[src/rtl/s4ga_cfg_tx.sv]
// s4ga_cfg_tx: transmit side of the s4ga LUT-configuration stream.
// Takes one packed LUT config per cfg_valid/cfg_ready handshake and
// serializes it into SI_W-bit segments (one per si_valid beat), each
// index/mask field zero-padded to whole segments, MSB segment first.
// A session opens with a single reset beat (fab_rst=1) for the fabric.
//
// Handshake: a config word transfers on any rising clk edge where
// cfg_valid and cfg_ready are both high. cfg_ready never depends on
// cfg_valid; cfg_valid may be raised or dropped freely, and cfg_data is
// only sampled at the transfer edge.
module s4ga_cfg_tx #(
  parameter int N    = 64,
  parameter int K    = 4,
  parameter int SI_W = 4,
  localparam int IDX_W     = $clog2(N),
  localparam int MASK_W    = 2 ** K,
  localparam int IDX_SEGS  = (IDX_W + SI_W - 1) / SI_W,
  localparam int MASK_SEGS = (MASK_W + SI_W - 1) / SI_W,
  localparam int SEGS      = K * IDX_SEGS + MASK_SEGS,
  localparam int CFG_W     = K * IDX_W + MASK_W
) (
  input  logic             clk,
  input  logic             rst_n,
  input  logic             start,
  input  logic             enable,
  input  logic             cfg_valid,
  output logic             cfg_ready,
  input  logic [CFG_W-1:0] cfg_data,
  output logic [SI_W-1:0]  si,
  output logic             si_valid,
  output logic             fab_rst,
  output logic [IDX_W-1:0] lut_n,
  output logic             frame_done,
  output logic             busy
);

  localparam int PAD_W  = SEGS * SI_W;
  localparam int SEG_CW = (SEGS > 1) ? $clog2(SEGS) : 1;
  localparam logic [SEG_CW-1:0] SEG_LAST = SEG_CW'(SEGS - 1);
  localparam logic [IDX_W-1:0]  LUT_LAST = IDX_W'(N - 1);

  typedef enum logic [1:0] {
    IDLE     = 2'd0,
    RST_BEAT = 2'd1,
    STREAM   = 2'd2,
    DRAIN    = 2'd3
  } state_t;

  // state is left visible by name so checkers can bind to it directly
  state_t            state;
  logic [CFG_W-1:0]  hold_q;     // word whose segment is on si this cycle
  logic              hold_full;  // hold_q has a segment on si this cycle
  logic [SEG_CW-1:0] seg;        // index of the segment on si this cycle

  logic              last_seg;
  logic              accept;
  logic [CFG_W-1:0]  src_word;
  logic [SEG_CW-1:0] src_seg;
  logic [PAD_W-1:0]  src_pad;
  logic [SI_W-1:0]   next_si;

  // Lay every field out on whole-segment boundaries, zero-extended,
  // idx0 in the most significant segments and the mask last.
  function automatic logic [PAD_W-1:0] pad_cfg(input logic [CFG_W-1:0] w);
    logic [PAD_W-1:0] p;
    p = '0;
    for (int i = 0; i < K; i++) begin
      p[(SEGS - (i + 1) * IDX_SEGS) * SI_W +: IDX_W] =
        w[MASK_W + (K - 1 - i) * IDX_W +: IDX_W];
    end
    p[MASK_W-1:0] = w[MASK_W-1:0];
    return p;
  endfunction

  assign last_seg  = hold_full && (seg == SEG_LAST);
  // Ready when nothing is held, or the held word leaves this cycle, so a
  // new word follows the last segment with no bubble.
  assign cfg_ready = (state == STREAM) && enable && (!hold_full || last_seg);
  assign accept    = cfg_valid && cfg_ready;

  // Pick the segment that goes on si next: segment 0 of a newly accepted
  // word, otherwise the following segment of the held word.
  always_comb begin
    src_word = hold_q;
    src_seg  = '0;
    if (accept) begin
      src_word = cfg_data;
    end else if (seg != SEG_LAST) begin
      src_seg = seg + 1'b1;
    end
    src_pad = pad_cfg(src_word);
    next_si = src_pad[(SEGS - 1 - int'(src_seg)) * SI_W +: SI_W];
  end

  // Session FSM with registered outputs; all state clears asynchronously.
  always_ff @(posedge clk or negedge rst_n) begin
    if (!rst_n) begin
      state      <= IDLE;
      hold_q     <= '0;
      hold_full  <= 1'b0;
      seg        <= '0;
      si         <= '0;
      si_valid   <= 1'b0;
      fab_rst    <= 1'b0;
      lut_n      <= '0;
      frame_done <= 1'b0;
      busy       <= 1'b0;
    end else begin
      fab_rst    <= 1'b0;
      frame_done <= 1'b0;
      case (state)
        IDLE: begin
          si_valid  <= 1'b0;
          hold_full <= 1'b0;
          busy      <= 1'b0;
          if (start && enable) begin
            state    <= RST_BEAT;
            si       <= '0;
            si_valid <= 1'b1;
            fab_rst  <= 1'b1;
            lut_n    <= '0;
            busy     <= 1'b1;
          end
        end
        RST_BEAT: begin
          state     <= STREAM;
          si_valid  <= 1'b0;
          hold_full <= 1'b0;
          seg       <= '0;
          busy      <= 1'b1;
        end
        STREAM, DRAIN: begin
          if (accept) begin
            hold_q     <= cfg_data;
            hold_full  <= 1'b1;
            seg        <= '0;
            si         <= next_si;
            si_valid   <= 1'b1;
            frame_done <= (SEG_LAST == '0) && (lut_n == LUT_LAST);
          end else if (hold_full && !last_seg) begin
            seg        <= seg + 1'b1;
            si         <= next_si;
            si_valid   <= 1'b1;
            frame_done <= (seg + 1'b1 == SEG_LAST) && (lut_n == LUT_LAST);
          end else begin
            // underflow or end of word: si keeps its last value
            hold_full <= 1'b0;
            si_valid  <= 1'b0;
            seg       <= '0;
          end
          if (last_seg) begin
            lut_n <= (lut_n == LUT_LAST) ? '0 : lut_n + 1'b1;
          end
          if (state == STREAM) begin
            if (!enable) begin
              if (hold_full && !last_seg) begin
                state <= DRAIN;
              end else begin
                state <= IDLE;
                busy  <= 1'b0;
              end
            end
          end else if (last_seg || !hold_full) begin
            state <= IDLE;
            busy  <= 1'b0;
          end
        end
        default: begin
          state <= IDLE;
          busy  <= 1'b0;
        end
      endcase
    end
  end

endmodule

[config.mk]
export PLATFORM = asap7
export DESIGN_NAME = s4ga_cfg_tx
export DESIGN_NICKNAME = d
export VERILOG_FILES = /design/src/rtl/s4ga_cfg_tx.sv
export SDC_FILE = /design/constraint.sdc
export NUM_CORES = 1
export LEC_CHECK = 0
export BUFFER_PORTS_ARGS = -buffer_cell BUFx4_ASAP7_75t_R
export CELL_PAD_IN_SITES_DETAIL_PLACEMENT = 1
export CELL_PAD_IN_SITES_GLOBAL_PLACEMENT = 1
export CORE_MARGIN = 2
export CORE_UTILIZATION = 42
export CORNER = TC
export DETAILED_ROUTE_END_ITERATION = 8
export HOLD_SLACK_MARGIN = 15.0
export PLACE_DENSITY_LB_ADDON = 0.2
export SLEW_MARGIN = 20
export SYNTH_ARGS = -nofsm -noshare
export SYNTH_HDL_FRONTEND = slang
export SYNTH_SLANG_ARGS = --single-unit
export TNS_END_PERCENT = 10
[constraint.sdc]
# times in ps, capacitances in fF
create_clock -name clk -period 310 [get_ports clk]
set_input_delay 15.5 -clock clk [delete_from_list [all_inputs] [get_ports clk]]
set_output_delay 15.5 -clock clk [all_outputs]
set_load 5 [all_outputs]
# Word-level counts from Yosys, hierarchy flattened
# Index checks and enable logic that the tools add are counted.
# word_totals
regBits	61
latch_bits	0
ram_bits	0
romBits	0
out_inout_bits	15
elab_cells	82
mem_count	0
# op_classes
addsub	3
multipliers	0
div_mod_pow	0
order_cmp	0
n_eq_ne	14
shift	1
mux	35
n_bitwise	0
n_reduce_logical	19
# ops
cell	n
$shiftx 48x7->4	1
$mux 40	1
$mux 4	7
$mux 6	3
$pmux 4 s2	2
$ne 3x3->1 const B	5
$mux 1	12
$pmux 6 s2	1
$reduce_and 3->1	4
$mux 2	5
$eq 4x4->1 const B	2
$logic_and 1x1->1	7
$add 6x1->6 const B	1
$eq 6x6->1 const B	1
$pmux 1 s3	2
$pmux 2 s3	1
$sub 4x4->5 const A	1
$add 4x1->4 const B	1
$eq 2x2->1 const B	2
$ne 2x2->1 const B	2
$ne 4x4->1 const B	1
$reduce_bool 2->1	2
$reduce_or 2->1	2
$eq 2x1->1 const B	1
4 further kinds	5

# Longest topological paths before layout
# Gate-level depths: netlist of run 1.
# depth
depth_word	11
mapped_depth	8
ltp_nobuf	6

# Least setup slack after synthesis of run 1
# No wires, ideal clock.
# synth_path
path_kind	reg2reg
from	register seg[1]
to	register si[0]
t_arrival_ps	278.1
t_required_ps	291.0
slack_ps	13.0
path_stages_with_launch	8
path_buffers	1
period_less_slack_ps	297.0
cell_sequence	DFFASRHQNx1 -> BUFx6f -> OR2x6 -> OR3x1 -> NAND2x1 -> AND5x1 -> AO221x1 -> OA31x2
# synth_between
elab_chain_cells	11
word_cells_on_any_way	19
cone_classes	add/sub: 2; eq/ne: 3; shift: 1; mux: 6; reduce/logical: 7
# synth_lines
element	line	rtl
start, declared	53	logic [SEG_CW-1:0] seg;
start signal, assigned	141	seg <= seg + 1'b1;
branches (longest 11 deep; another with $sub 4x4->5)	n/a	
end signal, assigned	137	si <= next_si;
end signal, assigned	142	si <= next_si;
end, declared	29	output logic [SI_W-1:0] si,
# Several ways; the timed one is not identified. The select of a mux whose other input is x is not followed.
# A chain may end at the register's enable or synchronous reset.

# Final worst setup path of run 1
# layout_path
from	register seg[0]
to	register si[1]
# The elaborated chain is that of the path after synthesis.

==> results of run 1 <==
-- worst paths after layout --
kind | to | from | depth (start not counted) | slack, ps
worst max register to register | si[1]$_DFFE_PN0P_ | seg[0]$_DFFE_PN0P_ | 7 | 5
min in group asynchronous | lut_n[3]$_DFFE_PN0P_ | rst_n | 5 | 25
max in group asynchronous | hold_q[28]$_DFFE_PN0P_ | rst_n | 5 | 246
worst min-delay path | hold_q[15]$_DFFE_PN0P_ | cfg_data[15] | 5 | 18
worst max-delay path | si[1]$_DFFE_PN0P_ | seg[0]$_DFFE_PN0P_ | 7 | 5
worst min register to register | si[2]$_DFFE_PN0P_ | si[2]$_DFFE_PN0P_ | 1 | 57
-- cell families (layout without fill, tap and decap cells) --
kind of cell / after synthesis / after routing / share of synthesized area
AOI/OAI and AO/OA: 105 / 105 / 0.2383
other: 1 / 61 / 0.0008979
and+or+nand+nor: 112 / 113 / 0.2122
buffers and inverters: 53 / 249 / 0.06405
DFF: 61 / 61 / 0.4747
xor gates and xnor gates: 3 / 3 / 0.009877
-- power by group through the flow --
stage               combinational [mW]  sequential, mW  clock, mW
finish                           0.578           0.426      0.192
global route                     0.602           0.432      0.201
CTS                              0.556           0.425      0.191
detailed placement               0.478           0.431          0
global placement                 0.475           0.430          0
floorplan                        0.386           0.415          0
-- layout by cell type, fill, tap and decap left out, types with 5 or more instances in the layout --
master and instances:
AO21x1 47, DFFASRHQNx1 61, NOR2x1 32, BUFx3 20, BUFx2 118, AND2x2 11
AO221x1 6, INVx1 33, NAND2x1 24, OR3x1 7, OA21x2 15, OA211x2 6
OR4x1 5, AND3x1 20, AND4x1 6, BUFx4 68, OAI21x1 11, TIEHIx1 61
-- routing by layer --
| layer | wire length, um | vias up |
|---|---|---|
| M7 | 0 | - |
| M2 | 491 | 2329 |
| M4 | 124 | 63 |
| M3 | 702 | 252 |
| M6 | 0 | 0 |
| M5 | 81 | 0 |
| M1 | - | 1596 |
-- per-stage QoR --
stage               utilization  instance area (um2)  setup TNS [ps]  power [mW]  worst slack (ps)
global placement         0.5326                59.97               0      0.9046             6.141
detailed placement       0.5326                59.97               0      0.9091             2.223
finish                   0.6298                70.90               0       1.196             5.430
CTS                      0.6230                70.14               0       1.172            0.3044
floorplan                     -                51.34               0      0.8001             12.95
global route             0.6298                70.90         -0.3500       1.236           -0.3500
-- flip-flops by register name (all words and copies together) (netlist names) --
signal,cells
hold_q,40
lut_n,6
seg,4
si,4
state,2
busy,1
fab_rst,1
frame_done,1
hold_full,1
si_valid,1
-- area by class of cell --
type / instances / area, um2 / share of cell area
Sequential cell: 61 / 23.12 / 0.3261
Inverter: 33 / 1.443 / 0.02036
Clock buffer: 14 / 1.750 / 0.02468
Tie cell: 61 / 2.668 / 0.03763
Tap cell: 78 / 2.274 / 0.03208
Clock inverter: 2 / 0.1458 / 0.002056
Timing Repair Buffer: 200 / 16.97 / 0.2394
Multi-Input combinational cell: 221 / 22.53 / 0.3177
-- what timing repair did --
| item | 4_1_cts | 5_1_grt |
|---|---|---|
| setup buffers | 0 | 2 |
| setup endpoints to repair | 1 | 2 |
| hold buffers | 111 | 7 |
| endpoints found under the hold margin | 107 | 5 |
| pin swaps | 1 | 0 |
| gates cloned | 1 | 0 |
-- worst max-delay path, delay by kind of cell, from the launching register on --
family                 cells  cell delay [ps]
flip-flops                 1               83
AND/OR/NAND/NOR            1               23
AO/OA/AOI/OAI              5              159
buffers and inverters      1               31
==> results.py, run 1 <==
metrics = {
    "yosys": {
        "avgSynthCellArea_um2": 0.1454,
        "netlist_area_um2": 48.71,
        "post-synth-top-area-cell": "DFFASRHQNx1",
        "ys_types": 35,
        "yosys_warnings": 1,
        "synth_top_area_share": 0.4747,
        "yosysMostFrequentCell": "DFFASRHQNx1",
        "ys_ff_latch": 61,
        "synthArstFlopShare": 1.000,
        "syn_inst": 335,
        "synth_commonest_cells": "DFFASRHQNx1, AO21x1, INVx1",
        "synth_area_leaders": "DFFASRHQNx1, AO21x1, NOR2x1, NAND2x1, AND3x1",
        "yosysSeqAreaShare": 0.4747,
        "ys.flop_type": "DFFASRHQNx1",
    },
    "grt": {
        "overflow": 0,
        "grt_util_all_layers": 0.07916,
        "grt_pass1_vias": 4147,
        "top_usage_layer": "M3",
        "grt_max_degree": 62,
        "m2_usage": 0.1581,
        "grt_pass1_wl_um": 2145,
        "use_m3": 0.1650,
        "grt_util_m4": 0.02686,
    },
    "critical_path": {
        "crit_path_start_kind": "flop",
        "cp.required_ps": 366,
        "crit_fanout": 13,
        "endpoint_kind": "flop",
        "critPathMaxStageDelay_ps": 83,
        "cp.arrival_ps": 360,
        "crit_path_cell_trace": "NOR2x2 > AO31x2 > BUFx6f > AO32x1 > OA211x2 > AO221x1 > OA31x2",
        "crit_path_top_delay_cell": "DFFASRHQNx1",
        "path_class": "reg -> reg",
    },
    "die": {
        "core-area_um2": 112.6,
        "die_x_um": 14.77,
        "die_h_um": 14.77,
        "io_pins": 60,
        "die-area_um2": 218.1,
        "rows": 39,
        "initial_core_util": 0.4327,
    },
    "detailed_routing": {
        "drtIter0Drc": 149,
        "num_vias": 4240,
        "wirelength_um": 1400,
        "drc_errors": 0,
        "viasPerCell": 6.328,
        "wl_per_cell_um": 2.090,
        "drtAntennaViolNets": 0,
        "drt_pass1_iterations": 4,
    },
    "timing": {
        "slew_violations": 0,
        "fin_skew_ps": 4.111,
        "period_minus_slack_ps": 304.6,
        "worst_pin_slew_ps": 101.8,
        "setup_viol": 0,
        "holdWs_ps": 18.09,
        "fin_crit_sh": 0.9825,
        "hold_viol_final": 0,
        "relSlewSlack": 0.6819,
        "fmax_mhz": 3283,
    },
    "clock_tree": {
        "ctsRootBufferMaster": "BUFx4",
        "clock_sinks": 61,
        "cts_max_path_buffers": 2,
        "clk_pin_slew_worst_paths_ps": 21,
        "cts_tree": "built",
        "numCtsBuffers": 9,
        "clk_latency_ps": 62,
        "htree_levels": 3,
    },
    "power_and_ir_drop": {
        "p_sw_uw": 428.6,
        "p_per_area_nw_per_um2": 16860,
        "clock_power_share": 0.160,
        "power.static_leakage_nw": 55.01,
        "comb_power_share": 0.484,
        "peakVddDrop_uv": 6162,
        "pwr-share-seq": 0.356,
        "power.internal_uw": 767.0,
        "switching_share": 0.3585,
    },
    "final_layout": {
        "antennaDiodeCount": 0,
        "area_growth_pct": 45.55,
        "layout.nets": 632,
        "final_cell_count_no_fill": 670,
        "nFillCells": 912,
        "layout-drive-gt1-share": 0.4409,
    },
    "hold_path": {
        "min_path_type": "in -> reg",
    },
    "outcome": {
        "status": "finished, final reports clean",
    },
    "job": {
        "maxCapViolCount": 0,
    },
    "placement": {
        "portBuffers": 59,
        "gp_congestion": 0.6321,
        "dp.cells": 533,
        "place_hpwl_um": 899.9,
    },
}
Power figures use the tool's default switching activity.
==> inputs of run 2 (changes only) <==
ABC_AREA = 1   (was default)
==> run 2 against run 1 <==
The run now ends with negative setup slack unresolved. Critical path type unchanged. Synthesized area is 6.0% higher. Sequential share of layout area is 1.5 points lower. Critical endpoint is now si[3]$_DFFE_PN0P_. Non-clock buffer count is 1 higher. Design area is 4.9% higher. Fmax is 2.7% lower. Combinational power is 7.6% higher. First-iteration DRC count is 32% lower. Clock power is 8% higher. Sequential power is 4% lower. Register-to-register slack worse by 9 ps.
==> results.py, run 2 <==
metrics = {
    "placement": {
        "dp.cells": 562,
        "portBuffers": 59,
        "placed_cell_area_um2": 63.03,
        "place_hpwl_um": 883.5,
        "gp_congestion": 0.5367,
        "post-place-ws_ps": -9.204,
    },
    "power_and_ir_drop": {
        "pwr-share-seq": 0.329,
        "power.static_leakage_nw": 58.88,
        "p_sw_uw": 477.6,
        "switching_share": 0.3865,
        "p_per_area_nw_per_um2": 16610,
        "power.internal_uw": 758.1,
        "comb_power_share": 0.503,
        "clock_power_share": 0.168,
        "peakVddDrop_uv": 7711,
    },
    "final_layout": {
        "area_growth_pct": 44.00,
        "largest_reg_flops": 40,
        "final_area_um2": 74.39,
        "final_common_cell": "BUFx2",
        "antennaDiodeCount": 0,
        "layout-drive-gt1-share": 0.4417,
        "largestRegisters": "hold_q (40), lut_n (6)",
        "final_cell_mix": "BUFx2, BUFx4, DFFASRHQNx1, TIEHIx1, NAND2x1",
        "layout.nets": 658,
        "final_cell_count_no_fill": 698,
        "regMostFlops": "hold_q",
        "utilization": 0.6252,
    },
    "critical_path": {
        "r2r_end": "si[3]$_DFFE_PN0P_",
        "crit_path_cell_trace": "NOR2x2 > INVx3 > OAI21x1 > NAND3x2 > BUFx6f > NAND2x1 > OA21x2 > AOI21x1 > NAND2x1 > AOI21x1 > OAI21x1",
        "crit_family": "compound AO/OA/AOI/OAI gates",
        "cp.arrival_ps": 358,
        "crit_buf_inv": 2,
        "critPathMaxStageDelay_ps": 72,
        "crit_path_top_delay_cell": "DFFASRHQNx1",
        "crit_path_start_kind": "flop",
        "timing.rr.start": "seg[1]$_DFFE_PN0P_",
        "endpoint_kind": "flop",
        "r2r_slack_ps": -3,
        "path_class": "reg -> reg",
        "cp.required_ps": 354,
        "crit_fanout": 15,
        "r2r.worst_path.cells": 11,
    },
    "job": {
        "maxCapViolCount": 0,
    },
    "outcome": {
        "status": "finished with violations",
        "violations": "negative setup slack",
    },
    "timing": {
        "setup_viol": 3,
        "period_minus_slack_ps": 313.1,
        "fin_skew_ps": 3.096,
        "relSlewSlack": 0.6797,
        "fmax_mhz": 3194,
        "slew_violations": 0,
        "worst_pin_slew_ps": 102.5,
        "worst_slack_ps": -3.126,
        "hold_viol_final": 0,
        "rsz0062_at_grt": "yes",
        "fin_crit_sh": 1.010,
        "holdWs_ps": 18.84,
    },
    "yosys": {
        "synth_area_leaders": "DFFASRHQNx1, NAND2x1, AOI21x1, NOR2x1, OAI21x1",
        "avgSynthCellArea_um2": 0.1447,
        "synth_top_area_share": 0.4476,
        "ys.flop_type": "DFFASRHQNx1",
        "post-synth-top-area-cell": "DFFASRHQNx1",
        "ys_ff_latch": 61,
        "netlist_area_um2": 51.66,
        "yosysSeqAreaShare": 0.4476,
        "yosys_warnings": 1,
        "synth_commonest_cells": "DFFASRHQNx1, NAND2x1, INVx1",
        "syn_inst": 357,
        "ys_types": 36,
        "yosysMostFrequentCell": "DFFASRHQNx1",
        "synthArstFlopShare": 1.000,
    },
    "detailed_routing": {
        "wirelength_um": 1345,
        "drc_errors": 0,
        "drt_pass1_iterations": 4,
        "drtAntennaViolNets": 0,
        "viasPerCell": 5.852,
        "wl_per_cell_um": 1.927,
        "drtIter0Drc": 101,
        "num_vias": 4085,
    },
    "clock_tree": {
        "numCtsBuffers": 9,
        "ctsRootBufferMaster": "BUFx4",
        "cts_max_path_buffers": 2,
        "clk_pin_slew_worst_paths_ps": 22,
        "cts_tree": "built",
        "clock_sinks": 61,
        "htree_levels": 3,
        "clk_latency_ps": 62,
    },
    "die": {
        "io_pins": 60,
        "rows": 40,
        "die_x_um": 15.09,
        "core-area_um2": 119.0,
        "die-area_um2": 227.7,
        "die_h_um": 15.09,
        "initial_core_util": 0.4342,
    },
    "grt": {
        "grt_pass1_wl_um": 2152,
        "overflow": 0,
        "grt_max_degree": 62,
        "grt_util_all_layers": 0.07367,
        "grt_pass1_vias": 4161,
    },
    "hold_path": {
        "min_to": "hold_q[11]$_DFFE_PN0P_",
        "min_path_type": "in -> reg",
        "hold_depth": 4,
        "hold_start": "cfg_data[11]",
    },
}
-- run 2: cells by family after synthesis --
group                     after synthesis  synth area share
AOI/OAI and AO/OA                     105            0.2199
xor gates and xnor gates                3          0.009314
buffers and inverters                  66           0.09032
DFF                                    61            0.4476
other                                   1         0.0008467
and+or+nand+nor                       121            0.2320
-- run 2: power groups by stage --
stage                     logic, mW  clock network, mW  registers (mW)
after floorplan               0.465                  0           0.404
after global placement        0.551                  0           0.410
after detailed placement      0.561                  0           0.412
after CTS                     0.615              0.209           0.406
after global routing          0.652              0.217           0.412
final                         0.622              0.207           0.407
-- run 2: final cells by class --
type	instances	area [um2]
inverters	50	2.435
flip-flops and latches	61	23.12
fillers	943	44.59
repair buffers	201	17.53
tie cells	61	2.668
clock buffers	15	1.983
multi-input cells	229	24.25
clock inverters	1	0.07290
well taps	80	2.333
-- run 2: worst reg2reg max path, stage by stage, from the launching register on --
cell and delay (ps):
DFFASRHQNx1 72, NOR2x2 28, INVx3 12, OAI21x1 25, NAND3x2 26, BUFx6f 37, NAND2x1 17, OA21x2 25
AOI21x1 12, NAND2x1 17, AOI21x1 13, OAI21x1 14
-- run 2: routing by layer --
metal  vias to the layer above  track usage  wire length, um
M1                        1593            -                -
M2                        2265       0.1452              482
M3                         180       0.1598              715
M4                          47      0.02482               96
M5                           0      0.02714               50
M6                           0            0                0
M7                           -            0                0
-- run 2: worst max path at each step --
stage	from	to	slack (ps)	cells past startpoint
detailed placement	seg[2]$_DFFE_PN0P_	si[3]$_DFFE_PN0P_	-9	11
finish	seg[1]$_DFFE_PN0P_	si[3]$_DFFE_PN0P_	-3	11
CTS	seg[3]$_DFFE_PN0P_	si[1]$_DFFE_PN0P_	-3	11
global placement	seg[2]$_DFFE_PN0P_	si[1]$_DFFE_PN0P_	-6	12
global route	seg[1]$_DFFE_PN0P_	si[0]$_DFFE_PN0P_	-14	11
floorplan	seg[1]$_DFFE_PN0P_	si[0]$_DFFE_PN0P_	-13	11
-- run 2: metrics by stage --
| stage | TNS (ps) | power, mW |
|---|---|---|
| floorplan | -103.3 | 0.8689 |
| global placement | -12.07 | 0.9614 |
| detailed placement | -29.20 | 0.9729 |
| CTS | -10.23 | 1.230 |
| global route | -50.56 | 1.282 |
| finish | -4.406 | 1.236 |
-- run 2: what timing repair did --
| item | 4_1_cts | 5_1_grt |
|---|---|---|
| pin swaps | 1 | 2 |
| hold buffers | 115 | 0 |
| hold endpoints to repair | 105 | 0 |
| setup buffers | 4 | 1 |
| endpoints found under the setup margin | 4 | 7 |
==> inputs of run 3 (changes only) <==
CORE_UTILIZATION = 37   (was 42)
==> run 3 against run 2 <==
The run still ends with negative setup slack unresolved. Clock-buffer cell count decreased by 2. Fmax increased by 0.22%. Sequential power about the same. Die area increased by 9.8%. Global-route usage decreased by 0.97 points. Clock skew increased by 0.94 ps. Worst hold slack got worse by 0.077 ps. Total power decreased by 2.1%. Core utilization decreased by 7.2 points. Wire length decreased by 7.4%. Combinational power about the same. Via count decreased by 0.66%.
==> results.py, run 3 (same netlist as run 2, synthesis figures left out) <==
metrics = {
    "timing": {
        "rsz0062_at_grt": "yes",
        "worst_slack_ps": -2.430,
        "setup_viol": 4,
        "fin_crit_sh": 1.008,
        "hold_viol_final": 0,
        "worst_pin_slew_ps": 127.0,
        "fin_skew_ps": 4.040,
        "relSlewSlack": 0.6032,
        "totalNegativeSetupSlack_ps": -4.941,
        "fmax_mhz": 3201,
        "slew_violations": 0,
        "period_minus_slack_ps": 312.4,
    },
    "final_layout": {
        "largest_reg_flops": 40,
        "regMostFlops": "hold_q",
        "layout-drive-gt1-share": 0.4535,
        "utilization": 0.5535,
        "final_area_um2": 75.31,
        "final_common_cell": "BUFx2",
        "antennaDiodeCount": 0,
        "largestRegisters": "hold_q (40), lut_n (6)",
        "final_cell_mix": "BUFx2, BUFx4, DFFASRHQNx1, TIEHIx1, NAND2x1",
        "area_growth_pct": 45.78,
        "layout.nets": 667,
    },
    "grt": {
        "grt_pass1_vias": 4134,
        "grt_util_all_layers": 0.06395,
        "grt_max_degree": 62,
        "grt_pass1_wl_um": 2018,
        "overflow": 0,
    },
    "clock_tree": {
        "clk_latency_ps": 63,
        "ctsRootBufferMaster": "BUFx4",
        "numCtsBuffers": 9,
        "clk_pin_slew_worst_paths_ps": 20,
        "clock_sinks": 61,
        "cts_tree": "built",
        "htree_levels": 3,
        "cts_max_path_buffers": 2,
    },
    "critical_path": {
        "critPathMaxStageDelay_ps": 72,
        "endpoint_kind": "flop",
        "crit_buf_inv": 4,
        "cp.arrival_ps": 356,
        "crit_path_start": "seg[0]$_DFFE_PN0P_",
        "crit_family": "compound AO/OA/AOI/OAI gates",
        "r2r_end": "si[1]$_DFFE_PN0P_",
        "r2r_slack_ps": -2,
        "crit_fanout": 6,
        "crit_top_cell": "OAI21x1",
        "crit_path_cell_trace": "NOR2x2 > INVx3 > OAI21x1 > NAND3x2 > INVx4 > BUFx6f > AO21x1 > INVx1 > AOI21x1 > NOR3x1 > OAI21x1",
        "timing.rr.start": "seg[0]$_DFFE_PN0P_",
        "path_class": "reg -> reg",
        "crit_path_start_kind": "flop",
        "crit_path_top_delay_cell": "DFFASRHQNx1",
        "r2r.worst_path.cells": 11,
        "cp.required_ps": 354,
    },
    "placement": {
        "place_hpwl_um": 871.1,
        "gp_congestion": 0.5558,
        "placed_cell_area_um2": 63.29,
        "portBuffers": 59,
        "post-place-ws_ps": -6.510,
    },
    "hold_path": {
        "min_path_type": "in -> reg",
        "min_to": "hold_q[15]$_DFFE_PN0P_",
        "hold_start": "cfg_data[15]",
        "hold_depth": 4,
    },
    "die": {
        "core-area_um2": 136.0,
        "io_pins": 60,
        "die_h_um": 15.82,
        "die-area_um2": 250.1,
        "initial_core_util": 0.3797,
        "rows": 43,
        "die_x_um": 15.82,
    },
    "detailed_routing": {
        "wl_per_cell_um": 1.754,
        "viasPerCell": 5.715,
        "drtIter0Drc": 81,
        "num_vias": 4058,
        "wirelength_um": 1245,
        "drtAntennaViolNets": 0,
        "drt_pass1_iterations": 4,
        "drc_errors": 0,
    },
    "power_and_ir_drop": {
        "power.static_leakage_nw": 60.73,
        "p_per_area_nw_per_um2": 16070,
        "total_power_mw": 1.210,
        "peakVddDrop_uv": 3978,
    },
    "outcome": {
        "status": "finished with violations",
        "violations": "negative setup slack",
    },
    "job": {
        "maxCapViolCount": 0,
    },
}
## run 3: area by class of cell
cell class                 instances  area, um2
clock buffer                      13      1.706
fill                             991      60.74
inverter                          50      2.479
multi-input combinational        229      24.42
sequential                        61      23.12
tap                               86      2.508
tie                               61      2.668
timing repair buffer             210      18.40
## run 3: metrics by stage
stage	hold WS (ps)	std cells
floorplan	-5.663	417
global placement	47.79	571
detailed placement	47.94	571
CTS	15.96	708
global route	15.35	710
finish	18.76	710
## run 3: metal layers
metal	up-vias	wire, um	GRT usage
M1	1608	-	-
M2	2256	483	0.1300
M3	151	618	0.1311
M4	43	83	0.02333
M5	0	59	0.02788
M6	0	0	0
M7	-	0	0
## run 3: worst max path at each step
stage,to,slack [ps],cells past startpoint
4_1_cts,cfg_ready,1,6
5_1_grt,si[1]$_DFFE_PN0P_,-14,11
3_5_place_dp,si[1]$_DFFE_PN0P_,-7,11
3_3_place_gp,si[3]$_DFFE_PN0P_,-4,11
6_report,si[1]$_DFFE_PN0P_,-2,11
2_1_floorplan,si[0]$_DFFE_PN0P_,-13,11
## run 3: worst min-delay path, cell delays in order
cell and delay, ps:
BUFx2 15, BUFx4 24, BUFx2 18, OA21x2 24
## run 3: report_power, final
group          switching [mW]  internal [mW]  total (mW)
logic                   0.327          0.292       0.619
registers              0.0567          0.350       0.407
clock network          0.0808          0.103       0.184
total                   0.465          0.745        1.21
## run 3: timing repair
action / 4_1_cts / 5_1_grt
hold buffers: 117 / 1
pin swaps: 3 / 1
endpoints found under the hold margin: 105 / 1
setup endpoints to repair: 4 / 16
setup buffers: 7 / 1
